`src/rtl/instr_decode_stage_pkg.sv`:
```
// Shared MIPS opcode/funct constants, format-class encodings and decode helpers
// for the instruction decode stage.
package instr_decode_stage_pkg;

    localparam int unsigned OP_W    = 6;
    localparam int unsigned REG_W   = 5;
    localparam int unsigned FUNCT_W = 6;
    localparam int unsigned ADDR_W  = 26;
    localparam int unsigned IMM_W   = 16;

    // Primary opcodes
    localparam logic [OP_W-1:0] OP_RTYPE = 6'h00;
    localparam logic [OP_W-1:0] OP_J     = 6'h02;
    localparam logic [OP_W-1:0] OP_JAL   = 6'h03;
    localparam logic [OP_W-1:0] OP_BEQ   = 6'h04;
    localparam logic [OP_W-1:0] OP_BNE   = 6'h05;
    localparam logic [OP_W-1:0] OP_BLEZ  = 6'h06;
    localparam logic [OP_W-1:0] OP_BGTZ  = 6'h07;
    localparam logic [OP_W-1:0] OP_ADDI  = 6'h08;
    localparam logic [OP_W-1:0] OP_ADDIU = 6'h09;
    localparam logic [OP_W-1:0] OP_SLTI  = 6'h0A;
    localparam logic [OP_W-1:0] OP_SLTIU = 6'h0B;
    localparam logic [OP_W-1:0] OP_ANDI  = 6'h0C;
    localparam logic [OP_W-1:0] OP_ORI   = 6'h0D;
    localparam logic [OP_W-1:0] OP_XORI  = 6'h0E;
    localparam logic [OP_W-1:0] OP_LUI   = 6'h0F;
    localparam logic [OP_W-1:0] OP_LB    = 6'h20;
    localparam logic [OP_W-1:0] OP_LH    = 6'h21;
    localparam logic [OP_W-1:0] OP_LW    = 6'h23;
    localparam logic [OP_W-1:0] OP_LBU   = 6'h24;
    localparam logic [OP_W-1:0] OP_LHU   = 6'h25;
    localparam logic [OP_W-1:0] OP_SB    = 6'h28;
    localparam logic [OP_W-1:0] OP_SH    = 6'h29;
    localparam logic [OP_W-1:0] OP_SW    = 6'h2B;

    // R-type funct codes
    localparam logic [FUNCT_W-1:0] FN_SLL   = 6'h00;
    localparam logic [FUNCT_W-1:0] FN_SRL   = 6'h02;
    localparam logic [FUNCT_W-1:0] FN_SRA   = 6'h03;
    localparam logic [FUNCT_W-1:0] FN_SLLV  = 6'h04;
    localparam logic [FUNCT_W-1:0] FN_SRLV  = 6'h06;
    localparam logic [FUNCT_W-1:0] FN_SRAV  = 6'h07;
    localparam logic [FUNCT_W-1:0] FN_JR    = 6'h08;
    localparam logic [FUNCT_W-1:0] FN_JALR  = 6'h09;
    localparam logic [FUNCT_W-1:0] FN_MFHI  = 6'h10;
    localparam logic [FUNCT_W-1:0] FN_MTHI  = 6'h11;
    localparam logic [FUNCT_W-1:0] FN_MFLO  = 6'h12;
    localparam logic [FUNCT_W-1:0] FN_MTLO  = 6'h13;
    localparam logic [FUNCT_W-1:0] FN_MULT  = 6'h18;
    localparam logic [FUNCT_W-1:0] FN_MULTU = 6'h19;
    localparam logic [FUNCT_W-1:0] FN_DIV   = 6'h1A;
    localparam logic [FUNCT_W-1:0] FN_DIVU  = 6'h1B;
    localparam logic [FUNCT_W-1:0] FN_ADD   = 6'h20;
    localparam logic [FUNCT_W-1:0] FN_ADDU  = 6'h21;
    localparam logic [FUNCT_W-1:0] FN_SUB   = 6'h22;
    localparam logic [FUNCT_W-1:0] FN_SUBU  = 6'h23;
    localparam logic [FUNCT_W-1:0] FN_AND   = 6'h24;
    localparam logic [FUNCT_W-1:0] FN_OR    = 6'h25;
    localparam logic [FUNCT_W-1:0] FN_XOR   = 6'h26;
    localparam logic [FUNCT_W-1:0] FN_NOR   = 6'h27;
    localparam logic [FUNCT_W-1:0] FN_SLT   = 6'h2A;
    localparam logic [FUNCT_W-1:0] FN_SLTU  = 6'h2B;

    typedef enum logic [1:0] {
        ITYPE_R   = 2'd0,
        ITYPE_I   = 2'd1,
        ITYPE_J   = 2'd2,
        ITYPE_ILL = 2'd3
    } itype_e;

    // Decoded fields carried through the buffer (extended immediate kept separately, it is N wide)
    typedef struct packed {
        logic [OP_W-1:0]    op;
        logic [REG_W-1:0]   rs;
        logic [REG_W-1:0]   rt;
        logic [REG_W-1:0]   rd;
        logic [REG_W-1:0]   shamt;
        logic [FUNCT_W-1:0] funct;
        logic [ADDR_W-1:0]  addr;
        itype_e             itype;
    } dec_fields_t;

    function automatic logic is_r_funct(input logic [FUNCT_W-1:0] f);
        case (f)
            FN_SLL, FN_SRL, FN_SRA, FN_SLLV, FN_SRLV, FN_SRAV, FN_JR, FN_JALR,
            FN_MFHI, FN_MTHI, FN_MFLO, FN_MTLO, FN_MULT, FN_MULTU, FN_DIV, FN_DIVU,
            FN_ADD, FN_ADDU, FN_SUB, FN_SUBU, FN_AND, FN_OR, FN_XOR, FN_NOR,
            FN_SLT, FN_SLTU: return 1'b1;
            default:         return 1'b0;
        endcase
    endfunction

    function automatic logic is_i_op(input logic [OP_W-1:0] o);
        case (o)
            OP_BEQ, OP_BNE, OP_BLEZ, OP_BGTZ, OP_ADDI, OP_ADDIU, OP_SLTI, OP_SLTIU,
            OP_ANDI, OP_ORI, OP_XORI, OP_LUI, OP_LB, OP_LH, OP_LW, OP_LBU, OP_LHU,
            OP_SB, OP_SH, OP_SW: return 1'b1;
            default:             return 1'b0;
        endcase
    endfunction

    function automatic logic is_logic_op(input logic [OP_W-1:0] o);
        return (o == OP_ANDI) || (o == OP_ORI) || (o == OP_XORI);
    endfunction

    function automatic itype_e classify(input logic [OP_W-1:0] o, input logic [FUNCT_W-1:0] f);
        if (o == OP_RTYPE)                return is_r_funct(f) ? ITYPE_R : ITYPE_ILL;
        else if (o == OP_J || o == OP_JAL) return ITYPE_J;
        else if (is_i_op(o))              return ITYPE_I;
        else                              return ITYPE_ILL;
    endfunction

endpackage

```
`src/rtl/instr_decode_stage_field_classify.sv`:
```
// Combinational field extraction, immediate extension and format classification
// of one raw instruction word.
module instr_field_classify
    import instr_decode_stage_pkg::*;
#(
    parameter int unsigned N          = 32,
    parameter bit          ZEXT_LOGIC = 1'b1
) (
    input  logic [N-1:0]  i_instr,
    output dec_fields_t   o_fields,
    output logic [N-1:0]  o_imm_ext
);

    logic w_zext;

    always_comb begin
        o_fields.op    = i_instr[31:26];
        o_fields.rs    = i_instr[25:21];
        o_fields.rt    = i_instr[20:16];
        o_fields.rd    = i_instr[15:11];
        o_fields.shamt = i_instr[10:6];
        o_fields.funct = i_instr[5:0];
        o_fields.addr  = i_instr[25:0];
        o_fields.itype = classify(i_instr[31:26], i_instr[5:0]);
    end

    // Logical immediates are zero-extended only when the build asks for it
    assign w_zext    = ZEXT_LOGIC && is_logic_op(i_instr[31:26]);
    assign o_imm_ext = w_zext ? {{(N-IMM_W){1'b0}},        i_instr[IMM_W-1:0]}
                              : {{(N-IMM_W){i_instr[IMM_W-1]}}, i_instr[IMM_W-1:0]};

endmodule

```
`src/rtl/instr_decode_stage.sv`:
```
// Instruction decode stage: classify incoming words, then buffer decoded results
// in a two-entry (main + skid) register stage with valid/ready handshakes.
module instr_decode_stage
    import instr_decode_stage_pkg::*;
#(
    parameter int unsigned N          = 32,
    parameter bit          ZEXT_LOGIC = 1'b1
) (
    input  logic                 clk,
    input  logic                 rst,
    input  logic                 in_valid,
    output logic                 in_ready,
    input  logic [N-1:0]         instr,
    input  logic                 flush,
    output logic                 out_valid,
    input  logic                 out_ready,
    output logic [OP_W-1:0]      op,
    output logic [REG_W-1:0]     rs,
    output logic [REG_W-1:0]     rt,
    output logic [REG_W-1:0]     rd,
    output logic [REG_W-1:0]     shamt,
    output logic [FUNCT_W-1:0]   funct,
    output logic [N-1:0]         imm_ext,
    output logic [ADDR_W-1:0]    addr,
    output logic [1:0]           itype
);

    dec_fields_t  w_new_fields;
    logic [N-1:0] w_new_imm;

    dec_fields_t  r_main_fields, r_skid_fields;
    logic [N-1:0] r_main_imm, r_skid_imm;
    logic         r_main_valid, r_skid_valid, r_in_ready;

    logic w_accept, w_drain;
    logic w_main_valid_n, w_skid_valid_n;
    logic w_load_main_new, w_load_main_skid, w_load_skid;

    instr_field_classify #(
        .N          (N),
        .ZEXT_LOGIC (ZEXT_LOGIC)
    ) u_classify (
        .i_instr   (instr),
        .o_fields  (w_new_fields),
        .o_imm_ext (w_new_imm)
    );

    assign w_accept = in_valid && r_in_ready;
    assign w_drain  = r_main_valid && out_ready;

    // Next-state of the two entries; skid always feeds main first to keep program order
    always_comb begin
        w_main_valid_n   = r_main_valid;
        w_skid_valid_n   = r_skid_valid;
        w_load_main_new  = 1'b0;
        w_load_main_skid = 1'b0;
        w_load_skid      = 1'b0;
        if (flush) begin
            w_main_valid_n = 1'b0;
            w_skid_valid_n = 1'b0;
        end else if (!r_main_valid || w_drain) begin
            if (r_skid_valid) begin
                w_main_valid_n   = 1'b1;
                w_load_main_skid = 1'b1;
                w_skid_valid_n   = w_accept;
                w_load_skid      = w_accept;
            end else begin
                w_main_valid_n  = w_accept;
                w_load_main_new = w_accept;
                w_skid_valid_n  = 1'b0;
            end
        end else if (w_accept) begin
            w_skid_valid_n = 1'b1;
            w_load_skid    = 1'b1;
        end
    end

    always_ff @(posedge clk or posedge rst) begin
        if (rst) begin
            r_main_valid  <= 1'b0;
            r_skid_valid  <= 1'b0;
            r_in_ready    <= 1'b1;
            r_main_fields <= '0;
            r_skid_fields <= '0;
            r_main_imm    <= '0;
            r_skid_imm    <= '0;
        end else begin
            r_main_valid <= w_main_valid_n;
            r_skid_valid <= w_skid_valid_n;
            r_in_ready   <= !w_skid_valid_n;
            if (w_load_main_new) begin
                r_main_fields <= w_new_fields;
                r_main_imm    <= w_new_imm;
            end else if (w_load_main_skid) begin
                r_main_fields <= r_skid_fields;
                r_main_imm    <= r_skid_imm;
            end
            if (w_load_skid) begin
                r_skid_fields <= w_new_fields;
                r_skid_imm    <= w_new_imm;
            end
        end
    end

    assign in_ready  = r_in_ready;
    assign out_valid = r_main_valid;
    assign op        = r_main_fields.op;
    assign rs        = r_main_fields.rs;
    assign rt        = r_main_fields.rt;
    assign rd        = r_main_fields.rd;
    assign shamt     = r_main_fields.shamt;
    assign funct     = r_main_fields.funct;
    assign addr      = r_main_fields.addr;
    assign itype     = r_main_fields.itype;
    assign imm_ext   = r_main_imm;

endmodule

```
`config.mk`:
```
export PLATFORM = asap7
export DESIGN_NAME = instr_decode_stage
export DESIGN_NICKNAME = d
export VERILOG_FILES = /design/src/rtl/instr_decode_stage_pkg.sv /design/src/rtl/instr_decode_stage_field_classify.sv /design/src/rtl/instr_decode_stage.sv
export SDC_FILE = /design/constraint.sdc
export NUM_CORES = 1
export LEC_CHECK = 0
export ABC_AREA = 1
export BUFFER_PORTS_ARGS = -buffer_cell BUFx4_ASAP7_75t_R
export CAP_MARGIN = 20
export CORE_AREA = 0.5 0.5 11 11.2
export CORNER = TC
export DETAILED_ROUTE_END_ITERATION = 10
export DIE_AREA = 0 0 11.5 11.7
export PLACE_DENSITY = 0.88
export SLEW_MARGIN = 10
export SYNTH_ARGS = -nofsm -noshare
export SYNTH_HDL_FRONTEND = slang
export SYNTH_SLANG_ARGS = --single-unit
```
`constraint.sdc`:
```
# times in ps, capacitances in fF
create_clock -name clk -period 630 [get_ports clk]
set_clock_uncertainty 5 [all_clocks]
set_input_delay 31.5 -clock clk [delete_from_list [all_inputs] [get_ports clk]]
set_output_delay 31.5 -clock clk [all_outputs]
set_load 3 [all_outputs]
```
==> Word-level counts from Yosys, hierarchy flattened <==
Memories as Yosys holds them, arrays and structs flattened.
Index checks and enable logic that the tools add are counted.
{ "word_totals": {"latchBits": 0, "elab_cells": 67, "mem_bits_rw": 0, "romBits": 128, "mem_count": 2, "output_inout_bits": 94, "register_bits": 187} }
{ "classes": {"addsub": 0, "bitwise_logic": 0, "shift": 0, "div": 0, "n_mux": 28, "n_lt_le_gt_ge": 0, "reduce_logical": 11, "eq_ne": 5, "n_mul": 0} }
{ "mem_list": {"columns": ["memory", "depth", "word_bits", "read_ports", "rd_clocked_by_memory_dff", "wr", "line_no", "source"], "rows": [
  ["(no name shown)", 64, 1, 1, 0, 0, "instr_decode_stage_pkg.sv:84", "case (f)"],
  ["(no name shown)", 64, 1, 1, 0, 0, "instr_decode_stage_pkg.sv:94", "case (o)"]
]} }
{ "ops": {"columns": ["op", "count"], "rows": [
  ["60-bit two-way mux", 2],
  ["32-bit two-way mux", 3],
  ["1-bit two-way mux", 19],
  ["6-bit by 4-bit equality test with 1-bit output, second input constant", 3],
  ["6-bit by 2-bit equality test with 1-bit output, second input constant", 2],
  ["2-bit two-way mux", 4],
  ["6-bit zero test", 1],
  ["1-bit logical OR", 4],
  ["2-bit nonzero test", 2],
  ["1-bit logical AND", 2],
  ["1-bit zero test", 2]
]} }

==> Logic depth before layout (Yosys ltp) <==
Gate-level depths: netlist of the first run.
{ "depth": {"ltp_word": 8, "depth_mapped": 8, "mapped_depth_nobuf": 7} }

==> By module <==
Synthesis of the first run repeated with hierarchy kept, for this count alone.
{ "hier_totals": {"cells_unflattened": 1129, "area_unflattened_um2": 152.346} }
{ "modules_own_cells": {"columns": ["module", "cells_each", "n_inst", "area_each_um2", "seq_area_each_um2"], "rows": [
  ["instr_decode_stage", 1005, 1, 142.520, 70.888],
  ["instr_field_classify", 124, 1, 9.827, 0.000]
]} }

==> Worst setup path after synthesis of the first run <==
Ideal clock, no wire load.
{ "synth_timing": {"kind": "reg-to-reg", "startpoint": "reg r_in_ready (netlist: in_ready)", "endpoint": "reg r_main_fields, in the netlist addr[10]", "path_slack_ps": 394.8, "synth_period_minus_slack_ps": 235.2, "setup_ps": 28.4, "required_time_ps": 596.6, "path_stages_with_launch": 9, "arrival_ps": 201.7, "path_buffers": 2, "cell_sequence": "DFFASRHQNx1 > INVx3 > NAND2x2 > NAND2x1 > NAND2x1 > BUFx6f > BUFx6f > AO21x1 > OAI22x1"} }
{ "synth_between": {"elab_chain_cells": 5} }
{ "synth_lines": {"columns": ["element", "line_no", "source"], "rows": [
  ["from (decl)", "instr_decode_stage.sv:33", "logic r_main_valid, r_skid_valid, r_in_ready;"],
  ["from (signal assigned)", "instr_decode_stage.sv:90", "r_in_ready <= !w_skid_valid_n;"],
  ["1-bit logical AND (*)", "instr_decode_stage.sv:48", "assign w_accept = in_valid && r_in_ready;"],
  ["1-bit two-way mux (*)", "instr_decode_stage.sv:62", "if (r_skid_valid) begin"],
  ["1-bit two-way mux (*)", "instr_decode_stage.sv:61", "end else if (!r_main_valid || w_drain) begin"],
  ["1-bit two-way mux (*)", "instr_decode_stage.sv:58", "if (flush) begin"],
  ["60-bit two-way mux / 2-bit nonzero test (equally long branches)", null, null],
  ["to (signal assigned)", "instr_decode_stage.sv:92", "r_main_fields <= w_new_fields;"],
  ["to (signal assigned)", "instr_decode_stage.sv:95", "r_main_fields <= r_skid_fields;"],
  ["to (decl)", "instr_decode_stage.sv:31", "dec_fields_t r_main_fields, r_skid_fields;"]
]} }
Every way passes the cells marked *; elsewhere a longest branch is shown, timed or not.
A chain may end at the register's enable or synchronous reset.

==> Worst setup path after layout of the first run <==
{ "layout_timing": {"startpoint": "reg r_in_ready (netlist: in_ready)", "endpoint": "reg r_main_imm[30] (netlist: imm_ext[30])"} }
{ "layout_between": {"elab_chain_cells": 5} }
{ "layout_lines": {"columns": ["element", "line_no", "source"], "rows": [
  ["1-bit logical AND (*)", "instr_decode_stage.sv:48", null],
  ["1-bit two-way mux (*)", "instr_decode_stage.sv:62", null],
  ["1-bit two-way mux (*)", "instr_decode_stage.sv:61", null],
  ["1-bit two-way mux (*)", "instr_decode_stage.sv:58", null],
  ["32-bit two-way mux / 2-bit nonzero test (equally long branches)", null, null],
  ["to (signal assigned)", "instr_decode_stage.sv:93", "r_main_imm <= w_new_imm;"],
  ["to (signal assigned)", "instr_decode_stage.sv:96", "r_main_imm <= r_skid_imm;"],
  ["to (decl)", "instr_decode_stage.sv:32", "logic [N-1:0] r_main_imm, r_skid_imm;"]
]} }
Marked as above.

==> results of run 1 <==
-- report_power, final --
| group | switching [mW] | total, mW | internal, mW |
|---|---|---|---|
| combinational | 0.123 | 0.253 | 0.130 |
| clock | 0.0461 | 0.0827 | 0.0366 |
| sequential | 0.0305 | 0.209 | 0.179 |
| total | 0.200 | 0.545 | 0.346 |
-- cells in the final DEF (no fill, tap or decap), types with 3 or more instances in the layout --
cell type    instances
AO21x1              57
AO21x2              10
AOI21x1              4
BUFx2               77
BUFx3                3
BUFx4              130
DFFASRHQNx1         73
INVx1               46
NAND2x1             11
NOR2x1              72
OAI21x1             10
OAI22x1             33
TIEHIx1             73
-- sequential cells by signal, summed over array words and instances, names as in the netlist --
name,flops
rt,4
out_valid,1
imm_ext,1
r_skid_fields,34
in_ready,1
itype,2
rd,4
addr,5
funct,5
r_skid_imm,1
op,6
rs,4
shamt,4
r_skid_valid,1
-- worst min-delay path by stage --
| stage | slack (ps) | cells past startpoint | end |
|---|---|---|---|
| 6_report | 7 | 4 | addr[5]$_DFFE_PP0P_ |
| 2_1_floorplan | 33 | 2 | addr[10]$_DFFE_PP0P_ |
| 3_5_place_dp | 52 | 1 | r_skid_fields[17]$_DFFE_PP0P_ |
| 5_1_grt | 1 | 4 | addr[5]$_DFFE_PP0P_ |
| 4_1_cts | 0.05 | 4 | shamt[2]$_DFFE_PP0P_ |
| 3_3_place_gp | 51 | 1 | r_skid_fields[17]$_DFFE_PP0P_ |
-- repair_timing --
action / CTS / global route
setup buffers: 0 / 0
hold buffers: 45 / 21
endpoints found under the hold margin: 69 / 30
-- metal layers --
metal / part of all wire, % / wire length (µm)
M2: 33 / 378
M3: 51 / 588
M4: 10 / 118
M5: 5.6 / 64
M6: 0 / 0
M7: 0 / 0
-- kinds of logic (layout without fill, tap and decap cells) --
logic type             count (synthesis)  count (layout)  synth area share [%]
and+or+nand+nor                       98              98                  15.2
other                                  1              73                0.0742
AOI/OAI and AO/OA                    116             116                  21.5
buffers and inverters                131             264                  16.3
DFF                                   73              73                  46.9
-- area by class of cell --
cell class                      instances  area, µm²  share of cell area [%]
Clock buffer                           14       1.39                    1.80
Clock inverter                          1     0.0875                   0.114
Inverter                               50       2.30                    3.00
Multi-Input combinational cell        214       21.6                    28.1
Sequential cell                        73       27.7                    36.0
Tap cell                               78       2.27                    2.96
Tie cell                               73       3.19                    4.15
Timing Repair Buffer                  199       18.3                    23.9
-- metrics by stage --
stage	std cells	hold WS, ps	setup WS (ps)	power [mW]
after floorplan	491	33.0	314	0.388
after global placement	621	51.3	279	0.454
after detailed placement	621	51.7	268	0.459
after CTS	681	0.0483	262	0.543
after global routing	702	1.08	242	0.562
final	702	6.72	249	0.545
-- worst max-delay path, cell delays in order, from the launching register on --
cell and delay [ps]:
DFFASRHQNx1 68, INVx3 12, NAND2x2 17, NOR2x2 18, NAND2x2 70, BUFx3 82
INVx1 18, OA21x2 28, AOI21x1 12
==> summary.txt, run 1 <==
Logic synthesis
  – Yosys top cell by area: DFFASRHQNx1
  – Sequential-to-total area share from yosys stat: 46.9%
  – Synth top area share: roughly 47%
  – Top post-synthesis cells by area: DFFASRHQNx1 47%, NOR2x1 11%, AO21x1 8.5%, OAI22x1 8.2%, BUFx2 7.8%
  – Yosys warnings: 1
  – Async set-reset flop share out of synthesis: 100%
  – Cell variety after synth: 27
  – Count leader, synth: DFFASRHQNx1
  – Syn Inst Count: about 420
  – Primary FF master, synth: DFFASRHQNx1
  – Commonest cells in the netlist: 73 x DFFASRHQNx1, 72 x NOR2x1, 63 x BUFx2
  – Post-Syn Area: 59.0 µm²
  – Post-synthesis register bit count: between 70 and 80
  – Syn_area_per_cell: 0.141 µm²

Layout
  – Share of cells above drive strength 1: 38.3%
  – N_diodes: 0
  – Final net count: 657
  – Finished Cell Area: 76.9 µm²
  – Area grow syn2layout: 30.4%
  – FILL cells: approximately 520
  – Fin util: 70.1%

Critical path
  – Worst reg2reg path endpoint: imm_ext[30]$_DFFE_PP0P_
  – CP max FO: 36
  – WP data required: 670 ps
  – Worst Setup EP: imm_ext[30]$_DFFE_PP0P_
  – Worst Setup SP: in_ready$_DFF_PP1_
  – Critical path type: register to register
  – WP data arrival: 421 ps
  – CP endpoint kind: register
  – Worst r2r src: in_ready$_DFF_PP1_
  – Reg2reg path depth: 8
  – R2r setup slk: 249 ps
  – CP startpoint kind: register

Timing
  – Final Hold Fails: 0
  – Final Setup Violations: 0
  – Slew Limit Fails: 0
  – Post-layout min period: 381 ps
  – RSZ-0062 raised after global routing: false
  – Fin crit share: between 60% and 70%
  – Slew margin rel.: about a third
  – Worst-margin pin slew: 215 ps
  – Maximum clock frequency: 2.63 GHz
  – Setup_tns: 0 ps

Outcome
  – Run status: completed

GRT
  – Global-route track usage on M3: between 20% and 30%
  – GRT Total Usage: 10.7%
  – First-pass GRT wire length: 1850 µm
  – Grt ovf: 0
  – Pin count of the biggest net entering global routing: 70
  – M2 Track Usage GR: roughly 23%
  – Vias in the first global route: 4096
  – M4 Use GR: 3.21%
  – Most Crowded Layer GR: M2

Detailed routing
  – Initial DRT Pass Iterations: 4
  – Drt via density: 6.20
  – Routed Wire Length: ~1100 µm
  – Vias: 4350
  – Antenna Violating Nets Remaining: 0
  – Drc violations: 0
  – Wire per inst: 1.64 µm
  – Initial drt markers: 106

Floorplanning
  – Die footprint: 135 µm²
  – Total core area: 110 µm²
  – Row cnt: 39
  – # IOs: approximately 130
  – Die Height: 11.7 µm
  – Initial Utilization: about 54%
  – Die Wd: 11.5 µm

Clock network
  – CTS tree: built
  – CTS Buf Count: 9
  – Skew-Pair Late Insertion Delay: 66 ps
  – TritonCTS Sinks: 73
  – Clock root cell: BUFx2
  – Clock-pin slew of the registers on the worst-case setup and hold paths: around 36 ps
  – Clock Path Buffers: 2
  – Post-cts resize count: 0
  – H-tree Lvls: 3

Power and ir drop
  – Maximum VDD drop: between 2 and 3 mV
  – Pleak: 52.8 nW
  – Pwr per Cell Area: around 7100 nW/µm²

Placed design
  – Hpwl dp: approximately 750 µm
  – Dpl cell area: 70.6 µm²
  – GP Congestion: 0.516
  – Port bufs: 130

Hold path
  – Min-Delay Path Class: input port to register
  – Hold path startpoint: instr[5]

Flow run
  – Max-cap violations: 0
(Power assumes the default switching activity.)
==> inputs of run 2 (changes only) <==
- CORE_AREA: 0.5 0.5 11 11.2 -> 0.5 0.5 11.1 11.3
- DIE_AREA: 0 0 11.5 11.7 -> 0 0 11.6 11.8
- PLACE_DENSITY: 0.88 -> 0.86
- clock period: 630 -> 398 ps (I/O delays scaled with it)
==> run 2 against run 1 <==
Compared with the run above:
- clock power is 62% higher
- combinational power is 58% higher
- utilization is 0.15 points lower
- power is 59% higher
- sequential power is 59% higher
- die area is 1.7% higher
- non-clock buffer count is 5 higher
- critical path type unchanged
- flip-flop and latch count stayed put
- hold slack better by 0.78 ps
==> summary.txt, run 2 (synthesized netlist as in run 1, its figures left out) <==
Outcome
  – Run status: completed

Layout
  – Post-Layout Cell Count: 708
  – Largest register FFs: 34
  – Most frequent cells in the layout: 130 x BUFx4, 81 x BUFx2, 73 x DFFASRHQNx1, 73 x TIEHIx1, 72 x NOR2x1
  – Sequential Area: around 28 µm²
  – Share of cells above drive strength 1: 38.9%
  – N_diodes: 0
  – Reg with most FFs: r_skid_fields
  – Final net count: roughly 660
  – FILL cells: approximately 530
  – Area grow syn2layout: 31.4%
  – Most common library cell in the layout ignoring fill and taps: BUFx4
  – Multi-input logic area: between 20 and 25 µm²

Timing
  – Post-layout min period: ~340 ps
  – Final Hold Fails: 0
  – Setup_tns: 0 ps
  – RSZ-0062 raised after global routing: false
  – Slew Limit Fails: 0
  – Fin crit share: 85.9%
  – Maximum clock frequency: 2.93 GHz
  – Slew margin rel.: 56.6%
  – Worst-margin pin slew: 139 ps
  – Final Setup Violations: 0

Power and ir drop
  – Sequential power share: 38.2%
  – Int Pwr: 548 µW
  – Pleak: 53.7 nW
  – Sw Pwr: 319 µW
  – Comb pwr share: 46.3%
  – Maximum VDD drop: roughly 5.3 mV
  – Clock share of power: approximately 16%
  – Pwr per Cell Area: 11200 nW/µm²
  – Switching share of total power: a little under two fifths

GRT
  – First-pass GRT wire length: 1910 µm
  – Pin count of the biggest net entering global routing: 71
  – GRT Total Usage: a little over a tenth
  – Grt ovf: 0
  – Vias in the first global route: about 4300

Floorplanning
  – Die Wd: 11.6 µm
  – Initial Utilization: around 53%
  – Die Height: 11.8 µm
  – Die footprint: 137 µm²
  – Total core area: around 110 µm²
  – Row cnt: 39
  – # IOs: approximately 130

Critical path
  – Worst Setup SP: out_valid$_DFFE_PP0P_
  – Worst r2r src: out_valid$_DFFE_PP0P_
  – Crit-path leading delay family: simple AND/OR/NAND/NOR gates
  – CP endpoint kind: register
  – Worst path slowest cell: INVx4
  – Crit path buf inv count: 1
  – WP data arrival: approximately 380 ps
  – Slowest stage delay, CP: ~80 ps
  – WP data required: 439 ps
  – CP startpoint kind: register
  – CP max FO: 33
  – Critical path type: register to register
  – Worst path cell trace: OR2x2 -> AND2x2 -> NAND2x1 -> INVx4 -> OA21x2 -> AOI21x1

Detailed routing
  – Drc violations: 0
  – M3 WL post-DR: between 500 and 600 µm
  – Antenna Violating Nets Remaining: 0
  – Initial DRT Pass Iterations: 4
  – DRT M2 WL: around 370 µm
  – Routed Wire Length: between 1000 and 1500 µm
  – Vias: 4380
  – Drt via density: 6.19
  – Highest routed layer: M5
  – Initial drt markers: 107
  – Routed wl M4: about 110 µm
  – Wire per inst: 1.60 µm

Clock network
  – Post-cts resize count: 0
  – CTS tree: built
  – Clock-pin slew of the registers on the worst-case setup and hold paths: 36 ps
  – Clock root cell: BUFx2
  – H-tree Lvls: 3
  – Clock Path Buffers: 2
  – Cts hold-fix bufs: 70
  – TritonCTS Sinks: 73
  – Post CTS Setup Buffer Count: 0
  – CTS Buf Count: 9
  – Skew-Pair Late Insertion Delay: about 64 ps

Hold path
  – Hold path startpoint: instr[14]
  – Min-Delay Path Class: input port to register

Placed design
  – Inst Count DP: 621
  – Port bufs: 130
  – Hpwl dp: roughly 750 µm
  – GP Congestion: between 0.5 and 0.6

Flow run
  – Max-cap violations: 0
-- run 2: area by class of cell --
type | count | area share [%]
sequential | 73 | 35.7
multi-input combinational | 214 | 27.9
timing repair buffer | 204 | 24.4
tie | 73 | 4.12
inverter | 50 | 2.97
tap | 78 | 2.93
clock buffer | 13 | 1.69
clock inverter | 3 | 0.320
-- run 2: metal layers --
| layer | GRT usage, % | vias to the layer above |
|---|---|---|
| M7 | 0 | - |
| M1 | - | 1623 |
| M4 | 3.06 | 101 |
| M3 | 22.7 | 348 |
| M2 | 21.9 | 2308 |
| M6 | 0 | 0 |
| M5 | 4.65 | 0 |
-- run 2: worst reg2reg max path: stages, from the launching register on --
cell,delay [ps]
DFFASRHQNx1,66
OR2x2,31
AND2x2,22
NAND2x1,61
INVx4,82
OA21x2,45
AOI21x1,12
-- run 2: power by group through the flow --
stage                     combinational [mW]  sequential (mW)  clock [mW]
after global routing                   0.417            0.335       0.143
final                                  0.401            0.332       0.134
after floorplan                        0.284            0.331           0
after detailed placement               0.389            0.338           0
after global placement                 0.384            0.336           0
after CTS                              0.402            0.331       0.136
-- run 2: worst paths after layout --
kind                       cells past startpoint  slack (ps)                       endpoint
max reg2reg                                    6          56        imm_ext[30]$_DFFE_PP0P_
min reg2reg                                    1          50              rt[1]$_DFFE_PP0P_
min in group asynchronous                      4          11           funct[4]$_DFFE_PP0P_
min                                            5           8              rd[3]$_DFFE_PP0P_
max                                            6          56        imm_ext[30]$_DFFE_PP0P_
max in group asynchronous                      5         269  r_skid_fields[41]$_DFFE_PP0P_
-- run 2: per-stage QoR --
stage,power (mW),util (%),hold WS [ps],setup WS (ps),instance area [µm²]
after floorplan,0.615,-,21.4,93.9,62.1
after global placement,0.720,63.8,47.5,73.5,70.8
after detailed placement,0.727,63.8,47.9,65.4,70.8
after CTS,0.869,69.8,1.19,60.3,77.4
after global routing,0.895,69.9,0.738,50.7,77.5
final,0.867,69.9,7.50,56.3,77.5
==> inputs of run 3 (changes only) <==
- CORE_AREA: 0.5 0.5 11.1 11.3 -> 1.2 1.2 11.8 12
- DIE_AREA: 0 0 11.6 11.8 -> 0 0 13 13.2
==> run 3 against run 2 <==
Compared with the run above:
- critical path depth up 1
- flip-flop and latch count unchanged
- power about the same
- highest routed layer unchanged
==> summary.txt, run 3 (synthesized netlist as in run 1, its figures left out) <==
Floorplanning
  – Die footprint: about 170 µm²
  – Die Height: 13.2 µm
  – # IOs: 131
  – Total core area: 111 µm²
  – Row cnt: 39
  – Die Wd: 13 µm
  – Initial Utilization: a little over half

Placed design
  – Port bufs: 130
  – Hpwl dp: 840 µm
  – GP Congestion: 0.518
  – Inst Count DP: 622

Clock network
  – Post-cts resize count: 0
  – Clock root cell: BUFx2
  – Clock Path Buffers: 2
  – CTS tree: built
  – CTS Buf Count: 9
  – H-tree Lvls: 3
  – Clock-pin slew of the registers on the worst-case setup and hold paths: 33 ps
  – TritonCTS Sinks: 73
  – Skew-Pair Late Insertion Delay: about 65 ps

Timing
  – Setup_tns: 0 ps
  – Maximum clock frequency: roughly 3.2 GHz
  – Worst-margin pin slew: approximately 140 ps
  – Fin crit share: 79.0%
  – Final Hold Fails: 0
  – Slew Limit Fails: 0
  – RSZ-0062 raised after global routing: false
  – Slew margin rel.: 54.8%
  – Final Setup Violations: 0
  – Post-layout min period: 314 ps

Layout
  – Largest register FFs: 34
  – Final net count: 662
  – Most frequent cells in the layout: 130 x BUFx4, 80 x BUFx2, 73 x DFFASRHQNx1, 73 x TIEHIx1, 72 x NOR2x1
  – Post-Layout Cell Count: around 710
  – N_diodes: 0
  – Reg with most FFs: r_skid_fields
  – Fin util: between 60% and 70%
  – Most common library cell in the layout ignoring fill and taps: BUFx4
  – Share of cells above drive strength 1: 38.8%
  – Area grow syn2layout: 31.5%
  – FILL cells: 556

Detailed routing
  – Routed Wire Length: 1170 µm
  – Antenna Violating Nets Remaining: 0
  – Vias: 4334
  – Drc violations: 0
  – Wire per inst: around 1.7 µm
  – Drt via density: 6.13
  – Initial drt markers: 102
  – Initial DRT Pass Iterations: 3

Power and ir drop
  – Pwr per Cell Area: about 11000 nW/µm²
  – Maximum VDD drop: 5.44 mV
  – Pleak: between 50 and 60 nW
  – Power after layout: 867 µW

Critical path
  – WP data arrival: 355 ps
  – WP data required: 439 ps
  – Critical path type: register to register
  – Reg2reg path depth: 7
  – CP endpoint kind: register
  – CP max FO: 38
  – CP startpoint kind: register

GRT
  – Grt ovf: 0
  – Vias in the first global route: 4239
  – Pin count of the biggest net entering global routing: 70
  – First-pass GRT wire length: around 1900 µm
  – GRT Total Usage: 8.38%

Hold path
  – Min-Delay Path Class: input port to register
  – Hold Crit Depth: 5

Flow run
  – Max-cap violations: 0

Outcome
  – Run status: completed
==> run 3: what timing repair did <==
| item | in CTS | in global routing |
|---|---|---|
| hold endpoints to repair | 95 | 1 |
| hold buffers | 69 | 1 |
| setup buffers | 0 | 0 |
==> run 3: worst max-delay path, cell delays in order, from the launching register on <==
cell         delay, ps
DFFASRHQNx1         66
OR2x2               31
AND2x2              22
NAND2x1             13
BUFx6f              36
INVx4               50
OA21x2              39
AOI21x1             11
==> run 3: final cells by class <==
cell class / instances / area, µm² / area share (%)
Tap cell: 78 / 2.27 / 2.93
Clock inverter: 1 / 0.0729 / 0.0940
Sequential cell: 73 / 27.7 / 35.7
Multi-Input combinational cell: 214 / 21.6 / 27.9
Timing Repair Buffer: 204 / 18.9 / 24.4
Inverter: 50 / 2.30 / 2.97
Tie cell: 73 / 3.19 / 4.12
Clock buffer: 14 / 1.49 / 1.92
==> run 3: through the flow <==
stage | setup WS, ps | hold slack, ps | instance area, µm²
2_1_floorplan | 93.9 | 21.4 | 62.1
3_3_place_gp | 109 | 47.8 | 70.9
3_5_place_dp | 102 | 48.0 | 70.9
4_1_cts | 95.2 | 1.64 | 77.5
5_1_grt | 79.9 | 0.173 | 77.5
6_report | 83.6 | 4.92 | 77.5
==> run 3: final timing paths <==
| path | end | from | slack (ps) |
|---|---|---|---|
| hold reg to reg | r_skid_fields[17]$_DFFE_PP0P_ | r_skid_fields[17]$_DFFE_PP0P_ | 50 |
| setup reg to reg | imm_ext[30]$_DFFE_PP0P_ | out_valid$_DFFE_PP0P_ | 84 |
| setup / recovery | imm_ext[30]$_DFFE_PP0P_ | out_valid$_DFFE_PP0P_ | 84 |
| hold / removal | imm_ext[30]$_DFFE_PP0P_ | instr[15] | 5 |
| min in group asynchronous | addr[5]$_DFFE_PP0P_ | rst | 14 |
| max in group asynchronous | r_skid_fields[36]$_DFFE_PP0P_ | rst | 271 |
==> run 3: report_power, final <==
part	switching, mW	internal, mW	total [mW]
clock network	0.0708	0.0637	0.134
logic	0.194	0.207	0.402
registers	0.0485	0.283	0.331
==> run 3: per-layer routing <==
metal | vias up | wire length (µm) | GRT usage [%] | part of all wire, %
M1 | 1624 | - | - | -
M2 | 2313 | 377 | 16.8 | 32
M3 | 302 | 583 | 17.0 | 50
M4 | 95 | 135 | 2.91 | 11
M5 | 0 | 77 | 4.49 | 6.6
M6 | 0 | 0 | 0 | 0
M7 | - | 0 | 0 | 0
